[src/rtl/alu_pkg.sv]
// Shared definitions for the iterative ALU: function encodings and controller states.
package alu_pkg;

  localparam logic [1:0] FUNC_ADD = 2'b00;
  localparam logic [1:0] FUNC_SUB = 2'b01;
  localparam logic [1:0] FUNC_MUL = 2'b10;
  localparam logic [1:0] FUNC_DIV = 2'b11;

  typedef enum logic [1:0] {
    StIdle,
    StBusy,
    StDone
  } state_e;

endpackage

[src/rtl/alu_div_step.sv]
// One restoring-division step: trial-subtract the divisor from the shifted partial remainder.
module alu_div_step #(
  parameter int unsigned WIDTH = 6
) (
  input  logic [WIDTH:0]   part_i,
  input  logic [WIDTH-1:0] divisor_i,
  output logic [WIDTH-1:0] rem_o,
  output logic             q_bit_o
);

  assign q_bit_o = part_i >= {1'b0, divisor_i};
  // A zero divisor always "fits", which yields an all-ones quotient and remainder == dividend.
  assign rem_o   = q_bit_o ? (part_i[WIDTH-1:0] - divisor_i) : part_i[WIDTH-1:0];

endmodule

[src/rtl/alu_iter.sv]
// Iterative ALU: single-cycle add/sub, WIDTH-step shift-add multiply and restoring divide.
module alu_iter
  import alu_pkg::*;
#(
  parameter int unsigned WIDTH = 6
) (
  input  logic               clk,
  input  logic               rst_n,
  input  logic               in_valid,
  output logic               in_ready,
  input  logic [WIDTH-1:0]   a,
  input  logic [WIDTH-1:0]   b,
  input  logic [1:0]         func,
  output logic               out_valid,
  input  logic               out_ready,
  output logic [2*WIDTH-1:0] out,
  output logic               ovf,
  output logic               dbz
);

  localparam int unsigned CW = $clog2(WIDTH + 1);
  localparam int unsigned W2 = 2 * WIDTH;

  state_e           state_q, state_d;
  logic [1:0]       func_q, func_d;
  logic [CW-1:0]    cnt_q, cnt_d;
  // acc: mul partial product / div remainder (low half); sh: mul shifted multiplicand / divisor;
  // op: mul multiplier / div dividend shifting out while quotient bits shift in.
  logic [W2-1:0]    acc_q, acc_d;
  logic [W2-1:0]    sh_q, sh_d;
  logic [WIDTH-1:0] op_q, op_d;
  logic [W2-1:0]    out_q, out_d;
  logic             ovf_q, ovf_d;
  logic             dbz_q, dbz_d;

  logic [WIDTH:0]   sum;
  logic [WIDTH:0]   div_part;
  logic [WIDTH-1:0] div_rem;
  logic             div_q;

  assign sum      = {1'b0, a} + {1'b0, b};
  assign div_part = {acc_q[WIDTH-1:0], op_q[WIDTH-1]};

  alu_div_step #(
    .WIDTH(WIDTH)
  ) u_div_step (
    .part_i   (div_part),
    .divisor_i(sh_q[WIDTH-1:0]),
    .rem_o    (div_rem),
    .q_bit_o  (div_q)
  );

  always_comb begin
    state_d = state_q;
    func_d  = func_q;
    cnt_d   = cnt_q;
    acc_d   = acc_q;
    sh_d    = sh_q;
    op_d    = op_q;
    out_d   = out_q;
    ovf_d   = ovf_q;
    dbz_d   = dbz_q;
    unique case (state_q)
      StIdle: begin
        if (in_valid) begin
          func_d = func;
          cnt_d  = '0;
          unique case (func)
            FUNC_ADD: begin
              out_d   = {{WIDTH{1'b0}}, sum[WIDTH-1:0]};
              ovf_d   = sum[WIDTH];
              dbz_d   = 1'b0;
              state_d = StDone;
            end
            FUNC_SUB: begin
              out_d   = {{WIDTH{1'b0}}, a - b};
              ovf_d   = a < b;
              dbz_d   = 1'b0;
              state_d = StDone;
            end
            FUNC_MUL: begin
              acc_d   = '0;
              sh_d    = {{WIDTH{1'b0}}, a};
              op_d    = b;
              state_d = StBusy;
            end
            default: begin
              acc_d   = '0;
              sh_d    = {{WIDTH{1'b0}}, b};
              op_d    = a;
              state_d = StBusy;
            end
          endcase
        end
      end
      StBusy: begin
        cnt_d = cnt_q + CW'(1);
        if (func_q == FUNC_MUL) begin
          acc_d = acc_q + (op_q[0] ? sh_q : '0);
          sh_d  = sh_q << 1;
          op_d  = op_q >> 1;
        end else begin
          acc_d = {{WIDTH{1'b0}}, div_rem};
          op_d  = {op_q[WIDTH-2:0], div_q};
        end
        if (cnt_q == CW'(WIDTH - 1)) begin
          state_d = StDone;
          out_d   = (func_q == FUNC_MUL) ? acc_d : {op_d, div_rem};
          ovf_d   = 1'b0;
          dbz_d   = (func_q == FUNC_DIV) && (sh_q[WIDTH-1:0] == '0);
        end
      end
      StDone: begin
        if (out_ready) state_d = StIdle;
      end
      default: state_d = StIdle;
    endcase
  end

  always_ff @(posedge clk or negedge rst_n) begin
    if (!rst_n) begin
      state_q <= StIdle;
      func_q  <= FUNC_ADD;
      cnt_q   <= '0;
      acc_q   <= '0;
      sh_q    <= '0;
      op_q    <= '0;
      out_q   <= '0;
      ovf_q   <= 1'b0;
      dbz_q   <= 1'b0;
    end else begin
      state_q <= state_d;
      func_q  <= func_d;
      cnt_q   <= cnt_d;
      acc_q   <= acc_d;
      sh_q    <= sh_d;
      op_q    <= op_d;
      out_q   <= out_d;
      ovf_q   <= ovf_d;
      dbz_q   <= dbz_d;
    end
  end

  assign in_ready  = (state_q == StIdle);
  assign out_valid = (state_q == StDone);
  assign out       = out_q;
  assign ovf       = ovf_q;
  assign dbz       = dbz_q;

endmodule

[config.mk]
export PLATFORM = asap7
export DESIGN_NAME = alu_iter
export DESIGN_NICKNAME = d
export VERILOG_FILES = /design/src/rtl/alu_pkg.sv /design/src/rtl/alu_div_step.sv /design/src/rtl/alu_iter.sv
export SDC_FILE = /design/constraint.sdc
export NUM_CORES = 1
export LEC_CHECK = 0
export BUFFER_PORTS_ARGS = -buffer_cell BUFx2_ASAP7_75t_R
export CAP_MARGIN = 20
export CORE_MARGIN = 1
export CORE_UTILIZATION = 30
export CORNER = WC
export DETAILED_ROUTE_END_ITERATION = 8
export GPL_ROUTABILITY_DRIVEN = 0
export SYNTH_ARGS = -nofsm -noshare
export SYNTH_HDL_FRONTEND = slang
export SYNTH_HIERARCHICAL = 1
export SYNTH_MINIMUM_KEEP_SIZE = 0
export SYNTH_SLANG_ARGS = --single-unit
[constraint.sdc]
# times in ps, capacitances in fF
create_clock -name clk -period 1387 [get_ports clk]
set_input_delay 69.35 -clock clk [delete_from_list [all_inputs] [get_ports clk]]
set_output_delay 69.35 -clock clk [all_outputs]
set_load 2 [all_outputs]
# Yosys cells after proc, flatten, opt, wreduce, memory -nomap -nowiden
# Cells that the tools add are included.
# word_totals
memories,0
mem_bits_ro,0
wordCells,77
input_bits,18
register_bits,51
ramBits,0
latchBits,0
# op_classes
shift,0
n_mux,34
mul,0
bitwise_logic,0
reduce_logical,13
n_lt_le_gt_ge,2
add_sub_neg,5
n_eq_ne,14
div_mod_pow,0
# op_table
operator,n
case mux 12 bit (2 select lines),5
2-to-1 mux 12 bit,9
case mux 6 bit (2 select lines),2
2-to-1 mux 6 bit,3
adder 12 bit,1
AND reduction 4 bit,3
subtractor 6 bit,2
inequality test 2 bit (second input constant),5
equality test 2 bit (second input constant),4
2-to-1 mux 2 bit,4
adder 6 x 6 -> 7 bit,1
greater-or-equal comparator 7 x 6 -> 1 bit,1
logical NOT 6 bit,1
< comparator 6 bit,1
case mux 1 bit (2 select lines),3
case mux 2 bit (3 select lines),1
case mux 3 bit (2 select lines),1
AND reduction 3 bit,2
2-to-1 mux 1 bit,5
equality test 2 x 1 -> 1 bit (second input constant),2
logical NOT 2 bit,2
AND reduction 2 bit,2
adder 3 x 1 -> 3 bit (second input constant),1
equality test 3 bit (second input constant),1
other kinds (6),6

# Logic depth before layout (Yosys ltp)
# Gate-level depths: netlist of the first run.
# logic_depth
word_depth,6
mapped_depth,12

# Cells and area by module
# The synthesis of the first run kept the hierarchy.
# modules_own_cells
module,seq_area_each_um2,area_each_um2,n_inst,cells_per_inst
alu_iter,19.333,58.670,1,434
alu_div_step,0.000,4.884,1,44

# Worst setup path after synthesis of the first run
# No wires, ideal clock.
# synth_path
path_type,flip-flop to flip-flop
startpoint,reg op_q[0]
endpoint,reg acc_q[10]
stages_incl_launch_ff,13
setup_ps,41.0
n_path_buf,3
path_slack_ps,746.4
arrival_time_ps,599.6
t_required_ps,1346.0
period_less_slack_ps,640.6
path_cell_list,DFFASRHQNx1 -> BUFx6f -> BUFx12f -> BUFx4f -> OR3x1 -> FAx1 -> INVx1 -> OR3x1 -> OA211x2 -> OA22x2 -> OAI22x1 -> XNOR2x2 -> OAI22x1
# synth_between
elab_chain_cells,4
# synth_lines
element,line_no,source
start: declaration,alu_iter.sv:31,"logic [WIDTH-1:0] op_q, op_d;"
start signal: assignment,alu_iter.sv:137,op_q <= op_d;
2-to-1 mux 12 bit,alu_iter.sv:99,acc_d = acc_q + (op_q[0] ? sh_q : '0);
adder 12 bit,alu_iter.sv:99,
2-to-1 mux 12 bit,alu_iter.sv:98,if (func_q == FUNC_MUL) begin
case mux 12 bit (2 select lines),alu_iter.sv:63,unique case (state_q)
end signal: assignment,alu_iter.sv:125,acc_q <= '0;
end signal: assignment,alu_iter.sv:135,acc_q <= acc_d;
end: declaration,alu_iter.sv:29,"logic [W2-1:0] acc_q, acc_d;"
# No other way between the ends.
# A chain may end at the register's enable or synchronous reset.

# Worst setup path after layout of the first run
# Same ends and word-level chain as after synthesis.

==> impl_metrics.json, run 1 <==
{
  "ir_drop_mv": 0.709,
  "ant_nets": 0,
  "pin_count": 34,
  "worst_slew_pin_slew_ps": 258,
  "port_buffers": 33,
  "rsz0062_at_grt": "no",
  "required_ps": 1443,
  "grt-ovfl-total": 0,
  "die-area_um2": 274,
  "fin_skew_ps": 7.89,
  "initial_core_util_pct": 30.6,
  "ys_ff_latch": 51,
  "cts_resized": 0,
  "r2r_cells": 9,
  "max_freq_mhz": 1500,
  "p_sw_share_pct": 45.4,
  "p_int_mw": 0.117,
  "synthToLayoutAreaGrowth_pct": 8.83,
  "drive_gt1_share_pct": 31.4,
  "numCtsBuffers": 5,
  "drt_first_pass_iters": 4,
  "max_slew_margin_pct": 19.4,
  "vias_per_cell": 7.11,
  "min_path_cells": 3,
  "h-tree-depth": 2,
  "cts_tree": "done",
  "clockPowerShare_pct": 8.4,
  "root_buffer": "BUFx4",
  "dr.first_iter.drc_count": 217,
  "clk_pin_slew_worst_paths_ps": 45,
  "rr_endpoint": "acc_q[10]",
  "rows": 53,
  "synth-warning-count": 33,
  "ctsHoldBuffers": 1,
  "netlist_area_um2": 63.6,
  "leakagePower_nw": 670,
  "ys.flop_type": "DFFASRHQNx1",
  "endpoint_kind": "register",
  "synth_cells": 478,
  "worstHoldEndpoint": "state_q[1]",
  "pwr-share-comb_pct": 60.7,
  "power_frac_seq_pct": 30.9,
  "final-setup-viol-count": 0,
  "critPathLaunchType": "register",
  "powerDensity_nw_per_um2": 3120,
  "power.total_mw": 0.215,
  "cts.sinks": 51,
  "layout_commonest_cell": "INVx1",
  "fin_crit_sh_pct": 47.9,
  "synth.distinct_cells": 49,
  "wire_per_inst_um": 2.11,
  "crit_fanout": 17,
  "rrSetupSlack_ps": 722,
  "wirelength_um": 1370,
  "grt_max_degree": 32,
  "post-dp-hpwl_um": 1030,
  "p_switching_mw": 0.0978,
  "synthArstFlopShare_pct": 100,
  "finish.utilization_pct": 33.3,
  "vias": 4624,
  "slew_violations": 0,
  "route.detailed.drc": 0,
  "hold_viol": 0,
  "fin_crit_ps": 665,
  "yosysSeqAreaShare_pct": 30.4,
  "fin_tns_setup_ps": 0,
  "final_cell_mix": "66 x INVx1, 51 x DFFASRHQNx1, 51 x TIEHIx1, 43 x AO21x1, 37 x BUFx2",
  "place_inst": 641,
  "diodes": 0,
  "min_from": "out_ready",
  "clockBufferDepth": 2,
  "holdWs_ps": 9.20,
  "hp-class": "in2reg",
  "final_cells": 650,
  "avgSynthCellArea_um2": 0.133,
  "cts_setup_buffers": 0,
  "die_h_um": 16.6,
  "grtUsageTotal_pct": 6.01,
  "worstPathArrival_ps": 721,
  "clock_latency_ps": 90,
  "outcome": "finished, final reports clean",
  "fp.dieW_um": 16.6,
  "drv_cap": 0,
  "crit_type": "reg2reg",
  "timing.rr.start": "op_q[0]",
  "grt_pass1_vias": 4260,
  "coreArea_um2": 208,
  "layout.nets": 568,
  "grt_pass1_wl_um": 2180
}
power by group through the flow:
stage               Sequential [mW]  Combinational [mW]  Clock, mW
detailed placement           0.0676               0.130          0
finish                       0.0667               0.131     0.0181
CTS                          0.0666               0.131     0.0185
global route                 0.0680               0.137     0.0196
floorplan                    0.0597               0.125          0
global placement             0.0674               0.129          0
cells in the mapped netlist, drive strengths merged (9+ instances only):
library cell / instances / area share [%]
NOR2: 24 / 3.3
MAJ: 17 / 3.5
BUF: 29 / 4.9
XOR2: 9 / 2.3
XNOR2: 27 / 7.0
INV: 68 / 4.7
AO221: 9 / 2.1
AOI21: 9 / 1.7
OA21: 16 / 2.6
DFFASRHQN: 51 / 30
AO32: 9 / 1.7
AO21: 45 / 6.2
OAI22: 11 / 2.5
OR3: 23 / 3.2
OA211: 15 / 2.8
OAI21: 10 / 1.8
AND3: 14 / 1.9
NAND2: 21 / 3.0
AND2: 21 / 3.1
flip-flops by register name, summed over array words and instances, names as in the netlist:
register and flops:
sh_q 12, op_q 6, acc_q 12, cnt_q 3
out 12, dbz 1, ovf 1, state_q 2
func_q 2
worst max-delay path by stage:
stage | from | endpoint | slack (ps) | cells past startpoint
floorplan | op_q[0] | acc_q[10] | 746 | 12
global placement | op_q[0] | acc_q[10] | 733 | 9
detailed placement | op_q[0] | acc_q[10] | 727 | 9
CTS | op_q[0] | acc_q[10] | 722 | 9
global route | op_q[0] | acc_q[10] | 703 | 9
finish | op_q[0] | acc_q[10] | 722 | 9
routing by layer:
layer | vias to the layer above | wire, µm | GRT usage (%)
M7 | - | 0 | 0
M6 | 0 | 0 | 0
M5 | 0 | 14 | 0.990
M4 | 16 | 100 | 1.45
M3 | 246 | 695 | 12.2
M2 | 2660 | 563 | 14.6
M1 | 1702 | - | -
cells by family after synthesis:
kind of cell / share of synthesized area (%)
AOI/OAI and AO/OA: 27.4
and+or+nand+nor: 17.5
buffers and inverters: 9.61
DFF: 30.4
xor gates and xnor gates: 9.27
adders and majority gates: 5.76
other: 0.0688
metrics by stage:
| stage | worst slack [ps] | instance area [µm²] |
|---|---|---|
| after detailed placement | 727 | 68.4 |
| final | 722 | 69.2 |
| after floorplan | 746 | 65.7 |
| after global routing | 703 | 69.2 |
| after global placement | 733 | 68.4 |
| after CTS | 722 | 69.2 |
final cells by class:
cell class | instances | area [µm²]
Timing Repair Buffer | 37 | 2.70
Multi-Input combinational cell | 329 | 38.1
Tie cell | 51 | 2.23
Inverter | 68 | 3.00
Clock buffer | 5 | 0.510
Sequential cell | 51 | 19.3
Fill cell | 982 | 139
Tap cell | 106 | 3.09
Clock inverter | 3 | 0.233
worst max-delay path, cell delays in order (launching register included):
cell         delay [ps]
DFFASRHQNx1         175
OR3x1                81
FAx1                 49
INVx1                38
OR3x1                49
OA211x2              62
OA22x2               54
OAI22x1              36
XNOR2x2              67
OAI22x1              20
Power figures use the tool's default switching activity.
==> inputs of run 2 (changes only) <==
==> constraint.sdc (replaced) <==
# times in ps, capacitances in fF
create_clock -name clk -period 635 [get_ports clk]
set_input_delay 31.75 -clock clk [delete_from_list [all_inputs] [get_ports clk]]
set_output_delay 31.75 -clock clk [all_outputs]
set_load 2 [all_outputs]
==> run 2 against run 1 <==
Net effect:
- setup slack worse by 700 ps
- critical path depth up 2
- die area unchanged
- flip-flop and latch count unchanged
- power up 130%
- final area up 2.1%
- highest routed layer unchanged
- global-route usage up 0.065 points
- combinational power up 130%
- maximum frequency up 8.9%
- core utilization up 0.70 points
- largest cell class unchanged
==> impl_metrics.json, run 2 (synthesis results as in run 1) <==
{
  "outcome": "finished, final reports clean",
  "fin_skew_ps": 6.73,
  "grtUsageTotal_pct": 6.08,
  "drt_first_pass_iters": 4,
  "fin_ws_ps": 24.8,
  "endpoint_kind": "register",
  "synthToLayoutAreaGrowth_pct": 11.1,
  "wirelength_um": 1400,
  "fin_tns_setup_ps": 0,
  "port_buffers": 33,
  "max_slew_margin_pct": 31.2,
  "worst_slew_pin_slew_ps": 220,
  "hp-class": "in2reg",
  "initial_core_util_pct": 30.6,
  "grt_pass1_wl_um": 2190,
  "worstPathArrival_ps": 692,
  "fin_crit_ps": 610,
  "cts.sinks": 51,
  "final_cell_mix": "66 x INVx1, 53 x BUFx2, 51 x DFFASRHQNx1, 51 x TIEHIx1, 43 x AO21x1",
  "slowest_stage": "DFFASRHQNx1",
  "drv_cap": 0,
  "clockBufferDepth": 2,
  "critPathBufInv": 1,
  "wire_per_inst_um": 2.10,
  "final_cells": 667,
  "coreArea_um2": 208,
  "grt_pass1_vias": 4292,
  "pin_count": 34,
  "place_inst": 653,
  "fp.dieW_um": 16.6,
  "dr.first_iter.drc_count": 172,
  "root_buffer": "BUFx4",
  "rsz0062_at_grt": "no",
  "powerDensity_nw_per_um2": 6870,
  "layout.nets": 585,
  "max_freq_mhz": 1640,
  "multiInputGateArea_um2": 38.1,
  "leakagePower_nw": 693,
  "numCtsBuffers": 5,
  "vias_per_cell": 7.14,
  "slew_violations": 0,
  "rows": 53,
  "crit_type": "reg2reg",
  "ir_drop_mv": 1.59,
  "drive_gt1_share_pct": 33.5,
  "grt_max_degree": 27,
  "layout_commonest_cell": "INVx1",
  "rrSetupSlack_ps": 25,
  "route.detailed.drc": 0,
  "clk_pin_slew_worst_paths_ps": 45,
  "max_stage_delay_ps": 126,
  "critPathLaunchType": "register",
  "dp_slack_ps": 37.3,
  "crit_fanout": 6,
  "ant_nets": 0,
  "die_h_um": 16.6,
  "cts_setup_buffers": 0,
  "grt-ovfl-total": 0,
  "post-dp-hpwl_um": 1050,
  "final-setup-viol-count": 0,
  "hold_viol": 0,
  "seq_area_um2": 19.3,
  "clock_latency_ps": 88,
  "cts_tree": "done",
  "required_ps": 717,
  "path_cells": "INVx1 > AND2x2 > FAx1 > MAJx2 > MAJx2 > XNOR2x2 > AO21x1 > XNOR2x1 > AO22x1 > AND2x2 > AO221x1",
  "path_delay_family": "adder cells",
  "fin_crit_sh_pct": 96.1,
  "vias": 4761,
  "diodes": 0,
  "fillers": 972,
  "die-area_um2": 274,
  "h-tree-depth": 2
}
[run 2: worst min-delay path: cells and delay by family]
kind	cells	cell delay, ps
buffers and inverters	2	62
AO/OA/AOI/OAI	1	37
[run 2: worst paths after layout]
kind,from,end,cells past startpoint
worst max-delay path,sh_q[0],out[4],11
worst min-delay path,func[0],func_q[0],3
worst max register to register,sh_q[0],out[4],11
worst min register to register,out[7],out[7],1
max in group asynchronous,rst_n,sh_q[1],3
min in group asynchronous,rst_n,sh_q[6],3
[run 2: timing repair]
action,CTS,global route
hold buffers,6,0
resized for setup,0,0
endpoints found under the hold margin,28,0
setup endpoints to repair,0,0
[run 2: cell type report]
cell class	instances	area share, %
flip-flops and latches	51	27.4
clock buffers	7	1.22
inverters	68	4.25
multi-input cells	329	53.9
well taps	106	4.38
repair buffers	54	5.59
clock inverters	1	0.124
tie cells	51	3.16
[run 2: per-layer routing]
layer	share of wire (%)	up-vias	GRT usage, %	wire, µm
M1	-	1738	-	-
M2	40	2737	14.8	566
M3	49	266	12.3	690
M4	8.9	20	1.51	125
M5	1.1	0	0.976	16
M6	0	0	0	0
M7	0	-	0	0
[run 2: through the flow]
step	util, %	total power, mW	instance area [µm²]	hold slack, ps
6_report	34.0	0.485	70.6	14.5
5_1_grt	34.0	0.505	70.6	9.67
4_1_cts	34.0	0.486	70.6	10.6
3_5_place_dp	33.3	0.440	69.2	73.3
3_3_place_gp	33.3	0.438	69.2	73.0
2_1_floorplan	-	0.405	65.9	3.50
[run 2: power breakdown]
| part | switching (mW) | internal [mW] |
|---|---|---|
| sequential | 0.0297 | 0.105 |
| clock | 0.0254 | 0.0201 |
| combinational | 0.160 | 0.144 |
==> inputs of run 3 (changes only) <==
--- a/config.mk
+++ b/config.mk
@@ -5,6 +5,7 @@
 export SDC_FILE = /design/constraint.sdc
 export NUM_CORES = 1
 export LEC_CHECK = 0
+export ABC_AREA = 1
 export BUFFER_PORTS_ARGS = -buffer_cell BUFx2_ASAP7_75t_R
 export CAP_MARGIN = 20
 export CORE_MARGIN = 1
==> run 3 against run 2 <==
Net effect:
- die area is 2.7% higher
- hold slack worse by 7.4 ps
- power is 6.8% higher
- final cell count is 11% higher
- final area is 4.6% higher
- clock power is 16% lower
- core utilization is 0.40 points higher
- non-clock buffer count is 5 higher
- first-iteration DRC count is 31% lower
- clock-buffer cell count is 2 lower
- largest power group unchanged
- highest routed layer unchanged
==> impl_metrics.json, run 3 <==
{
  "outcome": "finished, final reports clean",
  "synthAdderAreaFrac_pct": 2.58,
  "ctsHoldBuffers": 10,
  "grtUsageTotal_pct": 6.18,
  "drv_cap": 0,
  "slowest_stage": "DFFASRHQNx1",
  "numCtsBuffers": 5,
  "yosysSeqAreaShare_pct": 29.5,
  "fp.dieW_um": 16.8,
  "required_ps": 700,
  "ir_drop_mv": 1.83,
  "clockBufferDepth": 2,
  "grt-ovfl-total": 0,
  "synth_common_cells": "100 x INVx1, 56 x NOR2x1, 55 x AO21x1",
  "max_slew_margin_pct": 43.9,
  "initial_core_util_pct": 30.5,
  "leakagePower_nw": 696,
  "max_freq_mhz": 1780,
  "post-dp-hpwl_um": 1100,
  "path_common_cell": "NAND2x2",
  "synth_compound_area_share_pct": 27.1,
  "hp-class": "in2reg",
  "synth.most_common_cell": "INVx1",
  "rsz0062_at_grt": "no",
  "timing.rr.start": "sh_q[0]",
  "drt_first_pass_iters": 3,
  "path_cells": "INVx1 > NAND2x1 > NOR2x1 > OAI21x1 > NAND2x2 > NAND2x2 > NAND2x2 > OAI21x1 > AO22x1 > AO21x1 > AO21x1",
  "synth-simple-area-share_pct": 23.9,
  "yosys.area.top_type": "DFFASRHQNx1",
  "clock_latency_ps": 89,
  "fin_skew_ps": 7.09,
  "ys_ff_latch": 51,
  "fin_tns_setup_ps": 0,
  "critPathLaunchType": "register",
  "grt_max_degree": 26,
  "drive_gt1_share_pct": 23.1,
  "worst_slew_pin_slew_ps": 180,
  "synth_cells": 532,
  "rr_endpoint": "out[1]",
  "h-tree-depth": 2,
  "ys.flop_type": "DFFASRHQNx1",
  "path_delay_family": "simple AND/OR/NAND/NOR gates",
  "crit_fanout": 12,
  "grt_pass1_vias": 4310,
  "coreArea_um2": 215,
  "worstHoldEndpoint": "func_q[0]",
  "crit_type": "reg2reg",
  "final-setup-viol-count": 0,
  "clk_pin_slew_worst_paths_ps": 43,
  "pin_count": 34,
  "hold_viol": 0,
  "power.total_mw": 0.518,
  "synth_comb_area_leader": "compound AO/OA/AOI/OAI gates",
  "cts_tree": "done",
  "slew_violations": 0,
  "die-area_um2": 281,
  "vias": 4747,
  "ys_top_cells_by_area": "DFFASRHQNx1 30%, NOR2x1 7.5%, AO21x1 7.3%, INVx1 6.7%, NAND2x1 6.5%",
  "final_cell_mix": "100 x INVx1, 57 x BUFx2, 56 x NOR2x1, 55 x AO21x1",
  "critPathBufInv": 1,
  "synth.distinct_cells": 40,
  "die_h_um": 16.8,
  "ant_nets": 0,
  "wirelength_um": 1390,
  "endpoint_kind": "register",
  "route.detailed.drc": 0,
  "vias_per_cell": 6.42,
  "fin_ws_ps": 73.9,
  "cts.sinks": 51,
  "min_from": "func[0]",
  "max_stage_delay_ps": 117,
  "dp_slack_ps": 76.8,
  "diodes": 0,
  "worstPathArrival_ps": 626,
  "fin_crit_ps": 561,
  "wire_per_inst_um": 1.88,
  "dr.first_iter.drc_count": 118,
  "r2r_cells": 11,
  "avgSynthCellArea_um2": 0.123,
  "layout_commonest_cell": "INVx1",
  "synthArstFlopShare_pct": 100,
  "powerDensity_nw_per_um2": 7010,
  "synth_top_area_share_pct": 29.5,
  "synth-warning-count": 33,
  "cts_resized": 0,
  "cts_setup_buffers": 0,
  "grt_pass1_wl_um": 2220,
  "root_buffer": "BUFx4",
  "port_buffers": 33,
  "fin_crit_sh_pct": 88.4,
  "layout.nets": 656,
  "min_path_cells": 3,
  "rows": 54,
  "synthXorXnorAreaFrac_pct": 6.90,
  "netlist_area_um2": 65.5,
  "rrSetupSlack_ps": 74,
  "synthToLayoutAreaGrowth_pct": 12.9
}
## run 3: cell types whose count changed after synthesis, sizes merged, moves of 10 or more
cell | before | now
XOR2 | 9 | 22
MAJ | 17 | 2
NAND2 | 21 | 57
OAI21 | 10 | 31
XNOR2 | 27 | 6
AOI21 | 9 | 26
BUF | 29 | 17
NOR2 | 24 | 61
INV | 68 | 103
AO21 | 45 | 55
OR3 | 23 | 6
## run 3: cell type report
type,instances,area [µm²]
Clock buffer,5,0.510
Clock inverter,2,0.160
Fill cell,1086,141
Inverter,103,4.56
Multi-Input combinational cell,360,39.6
Sequential cell,51,19.3
Tap cell,108,3.15
Tie cell,51,2.23
Timing Repair Buffer,59,4.33
## run 3: logic make-up after synthesis
family	Yosys count
compound gates	161
xor+xnor	28
fa+ha+maj	9
buf+inv	120
flops	51
other cells	1
simple gates	162
## run 3: metrics by stage
stage	hold slack (ps)	util [%]	instances	area (µm²)
5_1_grt	4.50	34.4	739	73.9
3_3_place_gp	72.1	33.7	722	72.5
3_5_place_dp	72.9	33.7	722	72.5
2_1_floorplan	3.50	-	582	67.7
4_1_cts	4.16	34.4	739	73.9
6_report	7.10	34.4	739	73.9
## run 3: how the worst max path moves through the flow
stage	cells after the start	to	slack, ps	from
2_1_floorplan	13	out[2]	112	acc_q[1]
3_3_place_gp	12	out[4]	79	sh_q[0]
3_5_place_dp	12	out[4]	77	sh_q[0]
4_1_cts	12	out[4]	76	sh_q[0]
5_1_grt	12	out[4]	49	acc_q[2]
6_report	11	out[1]	74	sh_q[0]
## run 3: worst min-delay path, cell delays in order
cell and delay [ps]:
BUFx2 23, BUFx2 34, AO21x1 34
## run 3: report_power, final
part	total (mW)	switching (mW)	internal [mW]
Clock	0.0382	0.0257	0.0124
Sequential	0.122	0.0189	0.103
Combinational	0.357	0.208	0.149
## run 3: metal layers
metal  up-vias  GRT usage (%)  routed length, µm
M4          20           1.31                102
M6           0              0                  0
M2        2678           15.6                598
M1        1841              -                  -
M7           -              0                  0
M3         208           12.0                672
M5           0           1.15                 18
